===== config.mk =====
export PLATFORM = asap7
export DESIGN_NAME = hdlc_tx_bank_sched
export DESIGN_NICKNAME = d
export VERILOG_FILES = /design/src/rtl/hdlc_tx_bank_sched.sv
export SDC_FILE = /design/constraint.sdc
export NUM_CORES = 1
export LEC_CHECK = 0
export BUFFER_PORTS_ARGS = -buffer_cell BUFx2_ASAP7_75t_R
export CORE_ASPECT_RATIO = 1.2
export CORE_MARGIN = 1.5
export CORE_UTILIZATION = 35
export CORNER = TC
export CTS_BUF_LIST = BUFx16f_ASAP7_75t_R
export DETAILED_ROUTE_END_ITERATION = 16
export HOLD_SLACK_MARGIN = 12.0
export SETUP_SLACK_MARGIN = 15.0
export SYNTH_ARGS = -nofsm -noshare
export SYNTH_HDL_FRONTEND = slang
export SYNTH_SLANG_ARGS = --single-unit

===== constraint.sdc =====
# times in ps, capacitances in fF
create_clock -name clk_i -period 404 [get_ports clk_i]
set_clock_uncertainty 15 [all_clocks]
set_input_delay 20.2 -clock clk_i [delete_from_list [all_inputs] [get_ports clk_i]]
set_output_delay 20.2 -clock clk_i [all_outputs]
set_load 0.5 [all_outputs]

===== src/rtl/hdlc_tx_bank_sched.sv =====
// hdlc_tx_bank_sched
//   Ping-pong scheduler for the HDLC transmit RAM. The RAM holds two banks of
//   2^ADDR_W bytes. The host fills wr_bank and commits it with a byte length.
//   The read side drains full banks in order: start pulse, opening-flag
//   window, one RAM read every BYTE_CYC cycles, then a closing-flag window.
//   The bank is then freed and the read side moves to the other bank.
//
// Ports
//   clk_i, rst_i        clock, synchronous active-high reset
//   commit_vld_i/len_i  host commit of wr_bank with a length (1..2^ADDR_W)
//   commit_rdy_o        wr_bank is free, a commit will be accepted
//   wr_bank_o           bank the host writes (host RAM address MSB)
//   err_len_o           pulse: commit rejected for an illegal length
//   tx_abort_i          abandon the frame in flight
//   tx_start_o          pulse at frame start
//   tx_flag_o           opening-flag window
//   rd_en_o, rd_addr_o  RAM read strobe and {rd_bank, offset}; addr is 0 when idle
//   byte_vld_o          rd_en_o delayed one cycle (RAM read latency)
//   tx_close_o          closing-flag window
//   frame_done_o        pulse after a normally completed frame
//   frames_sent_o       count of normally completed frames (wraps)
module hdlc_tx_bank_sched #(
  parameter int ADDR_W   = 8,
  parameter int FLAG_CYC = 84,
  parameter int BYTE_CYC = 8
) (
  input  logic              clk_i,
  input  logic              rst_i,
  input  logic              commit_vld_i,
  input  logic [ADDR_W:0]   commit_len_i,
  output logic              commit_rdy_o,
  output logic              wr_bank_o,
  output logic              err_len_o,
  input  logic              tx_abort_i,
  output logic              tx_start_o,
  output logic              tx_flag_o,
  output logic              rd_en_o,
  output logic [ADDR_W:0]   rd_addr_o,
  output logic              byte_vld_o,
  output logic              tx_close_o,
  output logic              frame_done_o,
  output logic [15:0]       frames_sent_o
);

  localparam int TMAX = (FLAG_CYC > BYTE_CYC) ? FLAG_CYC : BYTE_CYC;
  localparam int TW   = $clog2(TMAX);
  localparam logic [TW-1:0]   FLAG_LAST = TW'(FLAG_CYC - 1);
  localparam logic [TW-1:0]   BYTE_LAST = TW'(BYTE_CYC - 1);
  localparam logic [TW-1:0]   T_ONE     = TW'(1);
  localparam logic [ADDR_W:0] LEN_MAX   = {1'b1, {ADDR_W{1'b0}}};
  localparam logic [ADDR_W:0] LEN_ONE   = (ADDR_W+1)'(1);

  typedef enum logic [1:0] {IDLE, FLAG, DATA, CLOSE} state_e;

  state_e                 state_q;
  logic                   wr_bank_q, rd_bank_q;
  logic [1:0]             full_q, full_d;
  logic [1:0][ADDR_W:0]   len_q;
  logic [ADDR_W-1:0]      off_q;
  logic [TW-1:0]          timer_q;
  logic                   err_len_q, tx_start_q, tx_flag_q, rd_en_q, byte_vld_q;
  logic                   tx_close_q, frame_done_q;
  logic [ADDR_W:0]        rd_addr_q;
  logic [15:0]            frames_sent_q;

  logic len_ok, accept, reject, free;

  // Write-side accept/reject and the bank-free event from the read side.
  // A free always targets rd_bank while a commit needs wr_bank empty, so
  // both can land in the same cycle without conflict.
  always_comb begin
    commit_rdy_o = ~full_q[wr_bank_q];
    len_ok       = (commit_len_i != '0) && (commit_len_i <= LEN_MAX);
    accept       = commit_vld_i & commit_rdy_o & len_ok;
    reject       = commit_vld_i & commit_rdy_o & ~len_ok;
    free         = (state_q != IDLE) &
                   (tx_abort_i | ((state_q == CLOSE) && (timer_q == BYTE_LAST)));
    full_d = full_q;
    if (accept) full_d[wr_bank_q] = 1'b1;
    if (free)   full_d[rd_bank_q] = 1'b0;
  end

  // Bank bookkeeping
  always_ff @(posedge clk_i) begin
    if (rst_i) begin
      wr_bank_q <= 1'b0;
      rd_bank_q <= 1'b0;
      full_q    <= '0;
      len_q     <= '0;
      err_len_q <= 1'b0;
    end else begin
      full_q    <= full_d;
      err_len_q <= reject;
      if (accept) begin
        len_q[wr_bank_q] <= commit_len_i;
        wr_bank_q        <= ~wr_bank_q;
      end
      if (free) rd_bank_q <= ~rd_bank_q;
    end
  end

  // Read-side sequencer; every output is a flop loaded on the transition
  // into the cycle where it must be seen.
  always_ff @(posedge clk_i) begin
    if (rst_i) begin
      state_q       <= IDLE;
      off_q         <= '0;
      timer_q       <= '0;
      tx_start_q    <= 1'b0;
      tx_flag_q     <= 1'b0;
      rd_en_q       <= 1'b0;
      rd_addr_q     <= '0;
      byte_vld_q    <= 1'b0;
      tx_close_q    <= 1'b0;
      frame_done_q  <= 1'b0;
      frames_sent_q <= '0;
    end else begin
      tx_start_q   <= 1'b0;
      rd_en_q      <= 1'b0;
      rd_addr_q    <= '0;
      frame_done_q <= 1'b0;
      byte_vld_q   <= rd_en_q;
      if (state_q != IDLE && tx_abort_i) begin
        state_q    <= IDLE;
        timer_q    <= '0;
        tx_flag_q  <= 1'b0;
        tx_close_q <= 1'b0;
      end else begin
        case (state_q)
          IDLE: if (full_q[rd_bank_q]) begin
            state_q    <= FLAG;
            timer_q    <= '0;
            tx_start_q <= 1'b1;
            tx_flag_q  <= 1'b1;
          end
          FLAG: if (timer_q == FLAG_LAST) begin
            state_q   <= DATA;
            timer_q   <= '0;
            off_q     <= '0;
            tx_flag_q <= 1'b0;
            rd_en_q   <= 1'b1;
            rd_addr_q <= {rd_bank_q, {ADDR_W{1'b0}}};
          end else timer_q <= timer_q + T_ONE;
          DATA: if (timer_q == BYTE_LAST) begin
            timer_q <= '0;
            if ({1'b0, off_q} == len_q[rd_bank_q] - LEN_ONE) begin
              state_q    <= CLOSE;
              tx_close_q <= 1'b1;
            end else begin
              off_q     <= off_q + 1'b1;
              rd_en_q   <= 1'b1;
              rd_addr_q <= {rd_bank_q, off_q + 1'b1};
            end
          end else timer_q <= timer_q + T_ONE;
          CLOSE: if (timer_q == BYTE_LAST) begin
            state_q       <= IDLE;
            timer_q       <= '0;
            tx_close_q    <= 1'b0;
            frame_done_q  <= 1'b1;
            frames_sent_q <= frames_sent_q + 16'd1;
          end else timer_q <= timer_q + T_ONE;
          default: state_q <= IDLE;
        endcase
      end
    end
  end

  assign wr_bank_o     = wr_bank_q;
  assign err_len_o     = err_len_q;
  assign tx_start_o    = tx_start_q;
  assign tx_flag_o     = tx_flag_q;
  assign rd_en_o       = rd_en_q;
  assign rd_addr_o     = rd_addr_q;
  assign byte_vld_o    = byte_vld_q;
  assign tx_close_o    = tx_close_q;
  assign frame_done_o  = frame_done_q;
  assign frames_sent_o = frames_sent_q;

endmodule

==> impl_metrics.prom, run 1 <==
# TYPE chip_impl_metric gauge
chip_impl_info{name="run_status",value="finished clean"} 1
chip_impl_metric{name="max-vdd-ir-drop",unit="uV"} 2650
chip_impl_metric{name="drcViolationCount",unit=""} 0
chip_impl_info{name="clock-root-buffer",value="BUFx16f_ASAP7_75t_R"} 1
chip_impl_info{name="synth.top_cells.by_area",value="DFFHQNx1_ASAP7_75t_R, XNOR2x2_ASAP7_75t_R, NAND2x1_ASAP7_75t_R"} 1
chip_impl_metric{name="netSwitchingPower",unit="uW"} 193
chip_impl_info{name="route.top_layer_used",value="M5"} 1
chip_impl_metric{name="clock_sinks",unit=""} 71
chip_impl_metric{name="drt.antenna.violating_nets",unit=""} 0
chip_impl_metric{name="grt_remaining_overflow",unit=""} 0
chip_impl_metric{name="switching_share_of_total_power",unit="%"} 27.6
chip_impl_metric{name="power.density_cell_area",unit="nW/um2"} 10300
chip_impl_metric{name="design.final.nets",unit=""} 537
chip_impl_metric{name="wirelength",unit="um"} 1050
chip_impl_metric{name="io_buffer_count",unit=""} 46
chip_impl_info{name="synthFlopType",value="DFFHQNx1_ASAP7_75t_R"} 1
chip_impl_metric{name="grt_pass1_vias",unit=""} 3702
chip_impl_metric{name="worstSetupPathDepth",unit=""} 8
chip_impl_metric{name="p_leak",unit="uW"} 0.0678
chip_impl_metric{name="cell_internal_pwr",unit="uW"} 507
chip_impl_metric{name="pwr-share-seq",unit="%"} 33.5
chip_impl_metric{name="routabilityCongestion",unit=""} 0.527
chip_impl_info{name="setup_repair_after_global_routing_missed_its_margin",value="true"} 1
chip_impl_metric{name="synth-warning-count",unit=""} 1
chip_impl_metric{name="initial_core_util",unit="%"} 35.5
chip_impl_metric{name="ys_types",unit=""} 31
chip_impl_metric{name="timing_worst_slew_pin_value",unit="ps"} 105
chip_impl_metric{name="die-width",unit="um"} 14.4
chip_impl_info{name="critical_path.slowest_cell",value="DFFHQNx1_ASAP7_75t_R"} 1
chip_impl_metric{name="fp.dieArea",unit="um2"} 239
chip_impl_info{name="endpoint_kind",value="register"} 1
chip_impl_metric{name="drtIter0Drc",unit=""} 144
chip_impl_metric{name="routed-wl-m3",unit="um"} 528
chip_impl_metric{name="yosysSeqAreaShare",unit="%"} 38.1
chip_impl_metric{name="final-instance-count-excl-fill",unit=""} 628
chip_impl_metric{name="syn-num-nets",unit=""} 433
chip_impl_metric{name="reg2regPathDepth",unit=""} 8
chip_impl_metric{name="design_power_total",unit="uW"} 700
chip_impl_metric{name="die_h",unit="um"} 16.7
chip_impl_metric{name="cts_made_buffers",unit=""} 9
chip_impl_info{name="path_class",value="register to register"} 1
chip_impl_metric{name="drt-m2-wl",unit="um"} 433
chip_impl_metric{name="postSynth.asyncResetShare",unit="%"} 0
chip_impl_info{name="timing.critical_path.max_delay_family",value="simple AND/OR/NAND/NOR gates"} 1
chip_impl_metric{name="fin_crit",unit="ps"} 392
chip_impl_metric{name="finalHoldViolCount",unit=""} 0
chip_impl_info{name="tritoncts",value="done"} 1
chip_impl_metric{name="post_synth.cell_area_avg",unit="um2"} 0.129
chip_impl_metric{name="drtPass1Iterations",unit=""} 4
chip_impl_metric{name="cts_clk_pin_slew_worst_paths",unit="ps"} 10
chip_impl_metric{name="post_route_cells_drive_above_1_share",unit="%"} 46.4
chip_impl_metric{name="setup_tns",unit="ps"} 0
chip_impl_info{name="critPathLaunchType",value="register"} 1
chip_impl_metric{name="dpl.hpwl",unit="um"} 766
chip_impl_metric{name="power_share_of_the_clock_group",unit="%"} 34.7
chip_impl_metric{name="area_growth",unit="%"} 25.3
chip_impl_metric{name="finalSetupViolations",unit=""} 0
chip_impl_metric{name="hold_depth",unit=""} 3
chip_impl_metric{name="critical-path-max-stage-delay",unit="ps"} 53
chip_impl_metric{name="layout.core_utilization",unit="%"} 44.5
chip_impl_info{name="netlist.top_cell.by_area",value="DFFHQNx1_ASAP7_75t_R"} 1
chip_impl_metric{name="clock_latency",unit="ps"} 48
chip_impl_info{name="synth.most_common_cell",value="DFFHQNx1_ASAP7_75t_R"} 1
chip_impl_metric{name="cp.buffers_inverters",unit=""} 0
chip_impl_metric{name="synth_top_cell_area_share",unit="%"} 38.1
chip_impl_info{name="hold_class",value="input port to register"} 1
chip_impl_metric{name="insertedDiodeCount",unit=""} 0
chip_impl_metric{name="timing.max_slew.rel_slack",unit="%"} 67.1
chip_impl_metric{name="placedCellCount",unit=""} 578
chip_impl_metric{name="postSynthRegisterBits",unit=""} 71
chip_impl_metric{name="post_synth_inst_count",unit=""} 420
chip_impl_metric{name="dr_wl_m4",unit="um"} 58
chip_impl_info{name="synth.cells.most_frequent",value="DFFHQNx1_ASAP7_75t_R, INVx1_ASAP7_75t_R, NAND2x1_ASAP7_75t_R, AND2x2_ASAP7_75t_R, AND3x1_ASAP7_75t_R"} 1
chip_impl_metric{name="detailroute.via_count",unit=""} 3898
chip_impl_metric{name="cts_htree_levels",unit=""} 3
chip_impl_metric{name="io-pin-count",unit=""} 47
chip_impl_metric{name="mappedNetlistArea",unit="um2"} 54.4
chip_impl_metric{name="fp.coreArea",unit="um2"} 153
chip_impl_metric{name="via_per_inst",unit=""} 6.21
chip_impl_metric{name="grt_first_pass_wirelength",unit="um"} 1710
chip_impl_metric{name="final.period_utilization",unit="%"} 97.0
chip_impl_metric{name="worstPathArrival",unit="ps"} 408
chip_impl_metric{name="clock_path_buffers",unit=""} 2
chip_impl_metric{name="rows",unit=""} 50
chip_impl_metric{name="slew_viol_final",unit=""} 0
chip_impl_metric{name="timing.critical_path.fanout_max",unit=""} 3
chip_impl_metric{name="nFillCells",unit=""} 768
chip_impl_metric{name="grt_max_degree",unit=""} 46
chip_impl_metric{name="grt_util_all_layers",unit="%"} 5.43
chip_impl_metric{name="max-cap-violations",unit=""} 0
chip_impl_metric{name="fraction_of_power_consumed_by_combinational_cells",unit="%"} 31.8
chip_impl_metric{name="worst_ep_required_time",unit="ps"} 420
chip_impl_metric{name="wire_per_inst",unit="um"} 1.68
chip_impl_info{name="worstPathCellList",value="OR4x1, OR5x1, OR5x1, OR4x1, OR3x1, OR4x1, XNOR2x1, NOR2x2"} 1
chip_impl_metric{name="maximum_clock_rate",unit="MHz"} 2550
chip_impl_info{name="cp_dominant_cell_by_count",value="OR4x1_ASAP7_75t_R"} 1
==> state kept, by name, summed over array words and instances, names as in the netlist, 2 cells and up <==
name	flops
timer_q	7
frames_sent_o	16
off_q	8
state_q	2
rd_addr_o	9
len_q	18
full_q	2
==> cell usage in the layout, fill, tap and decap left out, drive strengths merged <==
cell,n
BUF,118
DFFHQN,71
INV,62
NAND2,40
AND2,35
AND3,30
OA211,26
XNOR2,26
AO21,16
OR3,14
NOR2,12
OR4,11
OR2,10
OR5,7
OAI21,6
XOR2,6
OA21,6
NOR3,5
AND5,5
NAND3,4
AO33,4
AND4,4
AO32,3
AO221,3
AOI21,2
AO31,1
AOI211,1
==> cells by family (layout without fill, tap and decap cells) <==
kind of cell	after synthesis	count (layout)	synth area share [%]
and+or+nand+nor	176	177	31.3
buffers and inverters	73	180	6.92
AOI/OAI and AO/OA	68	68	14.3
xor gates and xnor gates	32	32	9.47
DFF	71	71	38.1
==> power groups by stage <==
stage	Clock [uW]	Combinational (uW)	Sequential [uW]
CTS	245	219	235
global placement	0	202	240
finish	243	223	235
detailed placement	0	204	240
global route	252	232	235
floorplan	0	172	241
==> tightest hold or removal path: stages <==
cell and delay (ps):
BUFx2_ASAP7_75t_R 13, BUFx2_ASAP7_75t_R 37, NOR2x1_ASAP7_75t_R 16
==> worst paths after layout <==
kind,startpoint,endpoint,slack (ps)
min reg2reg,rd_en_o,byte_vld_o,39
max reg2reg,timer_q[2],frames_sent_o[15],12
max,timer_q[2],frames_sent_o[15],12
min,rst_i,byte_vld_o,14
==> cell type report <==
type	instances	area, um2	share of cell area (%)
multi-input cells	277	30.3	44.4
flip-flops and latches	71	20.7	30.4
repair buffers	109	8.57	12.6
well taps	100	2.92	4.28
clock buffers	9	2.89	4.24
inverters	56	2.48	3.64
clock inverters	6	0.306	0.449
==> routing by layer <==
metal  vias up  GRT usage, %
M1        1635             -
M3         145          11.1
M5           0          2.32
M2        2080          11.4
M7           -             0
M4          38          1.60
M6           0             0
==> stage by stage <==
stage / cell area, um2 / hold slack [ps] / worst slack (ps)
4_1_cts: 67.7 / 14.5 / 11.6
3_3_place_gp: 61.9 / 26.9 / 5.83
6_report: 68.1 / 14.4 / 12.2
5_1_grt: 68.1 / 18.1 / 2.28
3_5_place_dp: 61.9 / 26.8 / 0.733
2_1_floorplan: 54.5 / 7.97 / 1.03
==> what timing repair did <==
item | 4_1_cts | 5_1_grt
setup endpoints to repair | 18 | 21
gates cloned | 2 | 0
pin swaps | 4 | 10
endpoints found under the hold margin | 27 | 0
gates resized for setup | 4 | 4
setup buffers | 6 | 4
hold buffers | 23 | 0
No activity file was read; power rests on OpenSTA's default activity.
==> run 2: changes to the inputs <==
--- a/config.mk
+++ b/config.mk
@@ -8,9 +8,10 @@
 export BUFFER_PORTS_ARGS = -buffer_cell BUFx2_ASAP7_75t_R
 export CORE_ASPECT_RATIO = 1.2
 export CORE_MARGIN = 1.5
-export CORE_UTILIZATION = 35
+export CORE_UTILIZATION = 30
 export CORNER = TC
 export CTS_BUF_LIST = BUFx16f_ASAP7_75t_R
+export CTS_CLUSTER_DIAMETER = 10
 export DETAILED_ROUTE_END_ITERATION = 16
 export HOLD_SLACK_MARGIN = 12.0
 export SETUP_SLACK_MARGIN = 15.0
==> run 2 against run 1 <==
Effect of this change: register-to-register slack improved by 3 ps; combinational power hardly changed; core utilization decreased by 6.0 points; flip-flop and latch count stayed put; total power up 0.79%; via count grew 0.77%; critical path type unchanged.
==> impl_metrics.prom, run 2 (same netlist as run 1, synthesis figures left out) <==
# TYPE chip_impl_metric gauge
chip_impl_info{name="timing.critical_path.max_delay_family",value="simple AND/OR/NAND/NOR gates"} 1
chip_impl_info{name="hold_class",value="input port to register"} 1
chip_impl_metric{name="io-pin-count",unit=""} 47
chip_impl_metric{name="worst_ep_required_time",unit="ps"} 422
chip_impl_metric{name="clock_latency",unit="ps"} 47
chip_impl_metric{name="via_per_inst",unit=""} 6.16
chip_impl_info{name="critPathLaunch",value="timer_q[2]"} 1
chip_impl_metric{name="power.density_cell_area",unit="nW/um2"} 10200
chip_impl_metric{name="design_power_total",unit="uW"} 706
chip_impl_metric{name="critical-path-max-stage-delay",unit="ps"} 53
chip_impl_metric{name="initial_core_util",unit="%"} 30.4
chip_impl_metric{name="insertedDiodeCount",unit=""} 0
chip_impl_metric{name="grt_max_degree",unit=""} 47
chip_impl_metric{name="design.final.nets",unit=""} 538
chip_impl_metric{name="clock_sinks",unit=""} 71
chip_impl_metric{name="register_to_register_setup_slack",unit="ps"} 15
chip_impl_info{name="run_status",value="finished clean"} 1
chip_impl_metric{name="nFillCells",unit=""} 876
chip_impl_metric{name="grt_first_pass_wirelength",unit="um"} 1740
chip_impl_info{name="setup_repair_after_global_routing_missed_its_margin",value="true"} 1
chip_impl_info{name="cp_dominant_cell_by_count",value="OR4x1_ASAP7_75t_R"} 1
chip_impl_metric{name="die-width",unit="um"} 15.3
chip_impl_metric{name="fin_crit",unit="ps"} 389
chip_impl_info{name="endpoint",value="frames_sent_o[15]"} 1
chip_impl_info{name="endpoint_kind",value="register"} 1
chip_impl_metric{name="pre_cts_ws",unit="ps"} 1.99
chip_impl_info{name="critical_path.slowest_cell",value="DFFHQNx1_ASAP7_75t_R"} 1
chip_impl_info{name="critPathLaunchType",value="register"} 1
chip_impl_metric{name="detailroute.via_count",unit=""} 3928
chip_impl_metric{name="drtPass1Iterations",unit=""} 4
chip_impl_metric{name="reg2regPathDepth",unit=""} 8
chip_impl_metric{name="wire_per_inst",unit="um"} 1.71
chip_impl_info{name="layout_common_cells",value="DFFHQNx1_ASAP7_75t_R, BUFx2_ASAP7_75t_R, INVx1_ASAP7_75t_R"} 1
chip_impl_metric{name="setup_tns",unit="ps"} 0
chip_impl_metric{name="clock_path_buffers",unit=""} 2
chip_impl_metric{name="max-vdd-ir-drop",unit="uV"} 3060
chip_impl_metric{name="drcViolationCount",unit=""} 0
chip_impl_metric{name="dr_wl_m4",unit="um"} 56
chip_impl_metric{name="timing.critical_path.fanout_max",unit=""} 2
chip_impl_metric{name="drt.antenna.violating_nets",unit=""} 0
chip_impl_metric{name="timing_worst_slew_pin_value",unit="ps"} 75.8
chip_impl_metric{name="area_growth",unit="%"} 26.7
chip_impl_metric{name="worstSetupPathDepth",unit=""} 8
chip_impl_metric{name="worstPathArrival",unit="ps"} 406
chip_impl_info{name="path_class",value="register to register"} 1
chip_impl_metric{name="post_route_cells_drive_above_1_share",unit="%"} 47.4
chip_impl_metric{name="drtIter0Drc",unit=""} 59
chip_impl_info{name="start_of_the_worst_register_to_register_path",value="timer_q[2]"} 1
chip_impl_metric{name="rows",unit=""} 54
chip_impl_metric{name="finalSetupViolations",unit=""} 0
chip_impl_metric{name="grt_util_all_layers",unit="%"} 4.92
chip_impl_info{name="worstPathCellList",value="OR4x1, OR5x1, OR5x1, OR4x1, OR3x1, OR4x1, XNOR2x1, NOR2x2"} 1
chip_impl_info{name="layout.cells.most_common",value="DFFHQNx1_ASAP7_75t_R"} 1
chip_impl_metric{name="cp.buffers_inverters",unit=""} 0
chip_impl_metric{name="largest_reg_flops",unit=""} 18
chip_impl_metric{name="routed-wl-m3",unit="um"} 541
chip_impl_metric{name="area_of_the_multi_input_gates",unit="um2"} 30.4
chip_impl_info{name="clock-root-buffer",value="BUFx16f_ASAP7_75t_R"} 1
chip_impl_metric{name="io_buffer_count",unit=""} 46
chip_impl_metric{name="wirelength",unit="um"} 1090
chip_impl_info{name="largest-register",value="len_q"} 1
chip_impl_metric{name="fp.coreArea",unit="um2"} 179
chip_impl_metric{name="cts_htree_levels",unit=""} 3
chip_impl_metric{name="final.setup.worst_slack",unit="ps"} 15.4
chip_impl_metric{name="slew_viol_final",unit=""} 0
chip_impl_metric{name="cts_made_buffers",unit=""} 9
chip_impl_metric{name="max-cap-violations",unit=""} 0
chip_impl_metric{name="grt_remaining_overflow",unit=""} 0
chip_impl_metric{name="die_h",unit="um"} 17.7
chip_impl_metric{name="final.period_utilization",unit="%"} 96.2
chip_impl_metric{name="p_leak",unit="uW"} 0.0687
chip_impl_info{name="worstReg2RegEnd",value="frames_sent_o[15]"} 1
chip_impl_info{name="tritoncts",value="done"} 1
chip_impl_metric{name="maximum_clock_rate",unit="MHz"} 2570
chip_impl_metric{name="routabilityCongestion",unit=""} 0.517
chip_impl_metric{name="drt-m2-wl",unit="um"} 461
chip_impl_metric{name="regArea",unit="um2"} 20.7
chip_impl_info{name="worst_hold_startpoint",value="commit_len_i[3]"} 1
chip_impl_metric{name="dpl.hpwl",unit="um"} 805
chip_impl_metric{name="cts_clk_pin_slew_worst_paths",unit="ps"} 11
chip_impl_metric{name="finalHoldViolCount",unit=""} 0
chip_impl_metric{name="timing.max_slew.rel_slack",unit="%"} 76.3
chip_impl_metric{name="fp.dieArea",unit="um2"} 271
chip_impl_metric{name="grt_pass1_vias",unit=""} 3716
## run 2: cell count changes in the layout (fill, tap and decap cells not counted), moves of 2 or more
cell | before | now
BUFx6f_ASAP7_75t_R | 1 | 4
INVx1_ASAP7_75t_R | 58 | 56
INVx2_ASAP7_75t_R | 3 | 5
AND3x2_ASAP7_75t_R | 1 | 3
## run 2: layer usage
layer | track usage [%] | up-vias | share of wire (%)
M1 | - | 1639 | -
M2 | 11.0 | 2100 | 42
M3 | 9.89 | 149 | 50
M4 | 1.21 | 40 | 5.1
M5 | 1.87 | 0 | 2.6
M6 | 0 | 0 | 0
M7 | 0 | - | 0
## run 2: how the worst min path moves through the flow
stage | endpoint | slack, ps | depth (start not counted)
floorplan | err_len_o | 8 | 1
finish | len_q[3] | 14 | 3
detailed placement | err_len_o | 27 | 2
CTS | len_q[3] | 12 | 3
global route | len_q[3] | 13 | 3
global placement | err_len_o | 27 | 2
## run 2: power breakdown
group | leakage, uW | switching (uW) | internal [uW] | total [uW]
logic | 0.0481 | 98.7 | 124 | 223
registers | 0.0156 | 6.35 | 228 | 235
clock network | 0.00496 | 91.6 | 157 | 248
total | 0.0687 | 197 | 509 | 706
## run 2: worst min-delay path: stages
cell and delay, ps:
BUFx2_ASAP7_75t_R 15, BUFx2_ASAP7_75t_R 20, OA211x2_ASAP7_75t_R 31
## run 2: metrics by stage
stage	std cells	area, um2	hold slack, ps	utilization [%]
final	638	68.9	14.0	38.6
after global routing	638	68.9	13.4	38.6
after CTS	634	68.4	12.2	38.3
after detailed placement	590	62.6	26.9	35.0
after floorplan	420	54.5	7.97	-
after global placement	590	62.6	26.7	35.0
## run 2: area by class of cell
type / count / area share, %
tap: 108 / 4.57
multi-input combinational: 277 / 44.1
clock buffer: 9 / 4.19
sequential: 71 / 30.0
timing repair buffer: 110 / 12.8
inverter: 56 / 3.62
clock inverter: 7 / 0.592
## run 2: repair_timing
item / in CTS / in global routing
resized for setup: 7 / 6
gates cloned: 1 / 0
hold buffers: 23 / 0
endpoints found under the hold margin: 27 / 0
setup buffers: 4 / 4
endpoints found under the setup margin: 19 / 20
pin swaps: 5 / 12
==> run 3: changes to the inputs <==
--- a/config.mk
+++ b/config.mk
@@ -6,6 +6,8 @@
 export NUM_CORES = 1
 export LEC_CHECK = 0
 export BUFFER_PORTS_ARGS = -buffer_cell BUFx2_ASAP7_75t_R
+export CELL_PAD_IN_SITES_DETAIL_PLACEMENT = 0
+export CELL_PAD_IN_SITES_GLOBAL_PLACEMENT = 2
 export CORE_ASPECT_RATIO = 1.2
 export CORE_MARGIN = 1.5
 export CORE_UTILIZATION = 30
@@ -14,6 +16,7 @@
 export CTS_CLUSTER_DIAMETER = 10
 export DETAILED_ROUTE_END_ITERATION = 16
 export HOLD_SLACK_MARGIN = 12.0
+export PLACE_DENSITY_LB_ADDON = 0.1
 export SETUP_SLACK_MARGIN = 15.0
 export SYNTH_ARGS = -nofsm -noshare
 export SYNTH_HDL_FRONTEND = slang
==> run 3 against run 2 <==
Effect of this change: critical path depth grew 2; register-to-register slack lost 6 ps; sequential power is essentially flat; cell count grew 0.47%; worst hold slack gained 0.98 ps; clock power grew 6%; largest cell class unchanged.
==> impl_metrics.prom, run 3 (same netlist as run 1, synthesis figures left out) <==
# TYPE chip_impl_metric gauge
chip_impl_metric{name="drt.antenna.violating_nets",unit=""} 0
chip_impl_metric{name="routabilityCongestion",unit=""} 0.501
chip_impl_metric{name="largest_reg_flops",unit=""} 18
chip_impl_metric{name="fp.dieArea",unit="um2"} 271
chip_impl_metric{name="drtIter0Drc",unit=""} 108
chip_impl_metric{name="clock_latency",unit="ps"} 48
chip_impl_metric{name="max-cap-violations",unit=""} 0
chip_impl_metric{name="wirelength",unit="um"} 1140
chip_impl_metric{name="pre_cts_ws",unit="ps"} 0.984
chip_impl_metric{name="worst_ep_required_time",unit="ps"} 429
chip_impl_info{name="largest-register",value="len_q"} 1
chip_impl_info{name="run_status",value="finished clean"} 1
chip_impl_metric{name="cts_htree_levels",unit=""} 3
chip_impl_metric{name="timing.max_slew.rel_slack",unit="%"} 75.9
chip_impl_metric{name="die_h",unit="um"} 17.7
chip_impl_metric{name="insertedDiodeCount",unit=""} 0
chip_impl_metric{name="final.setup.worst_slack",unit="ps"} 9.85
chip_impl_metric{name="io_buffer_count",unit=""} 46
chip_impl_info{name="worstReg2RegEnd",value="rd_addr_o[8]"} 1
chip_impl_info{name="tritoncts",value="done"} 1
chip_impl_metric{name="final-instance-count-excl-fill",unit=""} 641
chip_impl_info{name="hold_class",value="input port to register"} 1
chip_impl_metric{name="via_per_inst",unit=""} 6.06
chip_impl_metric{name="grt_util_all_layers",unit="%"} 5.34
chip_impl_metric{name="grt_pass1_vias",unit=""} 3786
chip_impl_metric{name="io-pin-count",unit=""} 47
chip_impl_metric{name="fp.coreArea",unit="um2"} 179
chip_impl_metric{name="design_power_total",unit="uW"} 721
chip_impl_metric{name="cts_clk_pin_slew_worst_paths",unit="ps"} 10
chip_impl_metric{name="die-width",unit="um"} 15.3
chip_impl_metric{name="detailroute.via_count",unit=""} 3885
chip_impl_metric{name="hold_slack",unit="ps"} 15.0
chip_impl_info{name="path_class",value="register to register"} 1
chip_impl_metric{name="power.density_cell_area",unit="nW/um2"} 10400
chip_impl_info{name="start_of_the_worst_register_to_register_path",value="rd_bank_q"} 1
chip_impl_info{name="worst_hold_startpoint",value="rst_i"} 1
chip_impl_metric{name="finalHoldViolCount",unit=""} 0
chip_impl_info{name="layout.cells.most_common",value="DFFHQNx1_ASAP7_75t_R"} 1
chip_impl_metric{name="drcViolationCount",unit=""} 0
chip_impl_info{name="clock-root-buffer",value="BUFx16f_ASAP7_75t_R"} 1
chip_impl_metric{name="dpl.hpwl",unit="um"} 851
chip_impl_metric{name="maximum_clock_rate",unit="MHz"} 2540
chip_impl_metric{name="worstPathArrival",unit="ps"} 419
chip_impl_metric{name="initial_core_util",unit="%"} 30.4
chip_impl_metric{name="timing.critical_path.fanout_max",unit=""} 8
chip_impl_metric{name="wire_per_inst",unit="um"} 1.78
chip_impl_info{name="critPathLaunchType",value="register"} 1
chip_impl_metric{name="placed_cell_area",unit="um2"} 63.0
chip_impl_metric{name="fin_crit",unit="ps"} 394
chip_impl_metric{name="grt_max_degree",unit=""} 47
chip_impl_metric{name="rows",unit=""} 54
chip_impl_metric{name="slew_viol_final",unit=""} 0
chip_impl_info{name="setup_repair_after_global_routing_missed_its_margin",value="true"} 1
chip_impl_metric{name="grt_remaining_overflow",unit=""} 0
chip_impl_metric{name="drtPass1Iterations",unit=""} 4
chip_impl_metric{name="timing_worst_slew_pin_value",unit="ps"} 77.0
chip_impl_metric{name="finish.instance_area",unit="um2"} 69.3
chip_impl_info{name="hold_path_end",value="byte_vld_o"} 1
chip_impl_metric{name="p_leak",unit="uW"} 0.0694
chip_impl_metric{name="post_route_cells_drive_above_1_share",unit="%"} 46.5
chip_impl_metric{name="max-vdd-ir-drop",unit="uV"} 2570
chip_impl_metric{name="placedCellCount",unit=""} 594
chip_impl_info{name="endpoint_kind",value="register"} 1
chip_impl_metric{name="design.final.nets",unit=""} 541
chip_impl_metric{name="hold_depth",unit=""} 3
chip_impl_metric{name="final.period_utilization",unit="%"} 97.6
chip_impl_metric{name="reg2regPathDepth",unit=""} 10
chip_impl_info{name="layout_common_cells",value="DFFHQNx1_ASAP7_75t_R, BUFx2_ASAP7_75t_R, INVx1_ASAP7_75t_R"} 1
chip_impl_metric{name="grt_first_pass_wirelength",unit="um"} 1870
chip_impl_metric{name="area_growth",unit="%"} 27.5
chip_impl_metric{name="clock_sinks",unit=""} 71
chip_impl_metric{name="register_to_register_setup_slack",unit="ps"} 10
chip_impl_metric{name="clock_path_buffers",unit=""} 2
chip_impl_metric{name="finalSetupViolations",unit=""} 0
chip_impl_metric{name="cts_made_buffers",unit=""} 9
[run 3: cell types whose count changed in the layout (fill, tap and decap cells not counted), moves of 2 or more]
cell / before / now
AO21x2_ASAP7_75t_R: 3 / 0
INVx2_ASAP7_75t_R: 5 / 3
AO21x1_ASAP7_75t_R: 13 / 16
AND3x2_ASAP7_75t_R: 3 / 1
BUFx3_ASAP7_75t_R: 37 / 41
INVx1_ASAP7_75t_R: 56 / 58
[run 3: worst max-delay path by stage]
stage | slack [ps] | depth (start not counted) | start | endpoint
2_1_floorplan | 1 | 8 | timer_q[2] | frames_sent_o[15]
3_3_place_gp | 2 | 9 | rd_bank_q | rd_addr_o[8]
3_5_place_dp | 1 | 9 | rd_bank_q | rd_addr_o[8]
4_1_cts | 5 | 10 | rd_bank_q | off_q[3]
5_1_grt | -0.4 | 10 | rd_bank_q | rd_addr_o[8]
6_report | 10 | 10 | rd_bank_q | rd_addr_o[8]
[run 3: worst max-delay path, stage by stage (launching register included)]
cell and delay, ps:
DFFHQNx1_ASAP7_75t_R 60, BUFx6f_ASAP7_75t_R 25, AND4x1_ASAP7_75t_R 30, AO31x2_ASAP7_75t_R 29
AND5x2_ASAP7_75t_R 40, BUFx6f_ASAP7_75t_R 23, NAND3x1_ASAP7_75t_R 9, OA211x2_ASAP7_75t_R 38
OR5x1_ASAP7_75t_R 53, AND3x2_ASAP7_75t_R 29, OA211x2_ASAP7_75t_R 32
[run 3: per-stage QoR]
step / utilization [%] / setup TNS (ps)
finish: 38.8 / 0
floorplan: - / 0
global placement: 35.2 / 0
detailed placement: 35.2 / 0
CTS: 38.4 / 0
global route: 38.8 / -0.404
[run 3: repair_timing]
item / CTS / global route
cloned: 1 / 0
hold buffers: 23 / 0
hold endpoints to repair: 27 / 0
setup buffers: 3 / 4
pin swaps: 3 / 16
endpoints found under the setup margin: 19 / 23
gates resized for setup: 2 / 3
[run 3: layer usage]
| layer | wire, um | track usage, % |
|---|---|---|
| M7 | 0 | 0 |
| M2 | 514 | 12.2 |
| M3 | 540 | 10.3 |
| M5 | 25 | 1.59 |
| M4 | 58 | 2.03 |
| M6 | 0 | 0 |
[run 3: power breakdown]
part	leakage [uW]	switching (uW)	total, uW	internal, uW
Clock	0.00535	91.6	264	172
Combinational	0.0485	100	223	122
Sequential	0.0156	6.13	234	228
[run 3: cell type report]
cell class,count,area [um2]
flip-flops and latches,71,20.7
well taps,108,3.15
repair buffers,113,9.05
clock inverters,6,0.306
clock buffers,10,3.21
multi-input cells,277,30.4
inverters,56,2.48
fillers,937,109
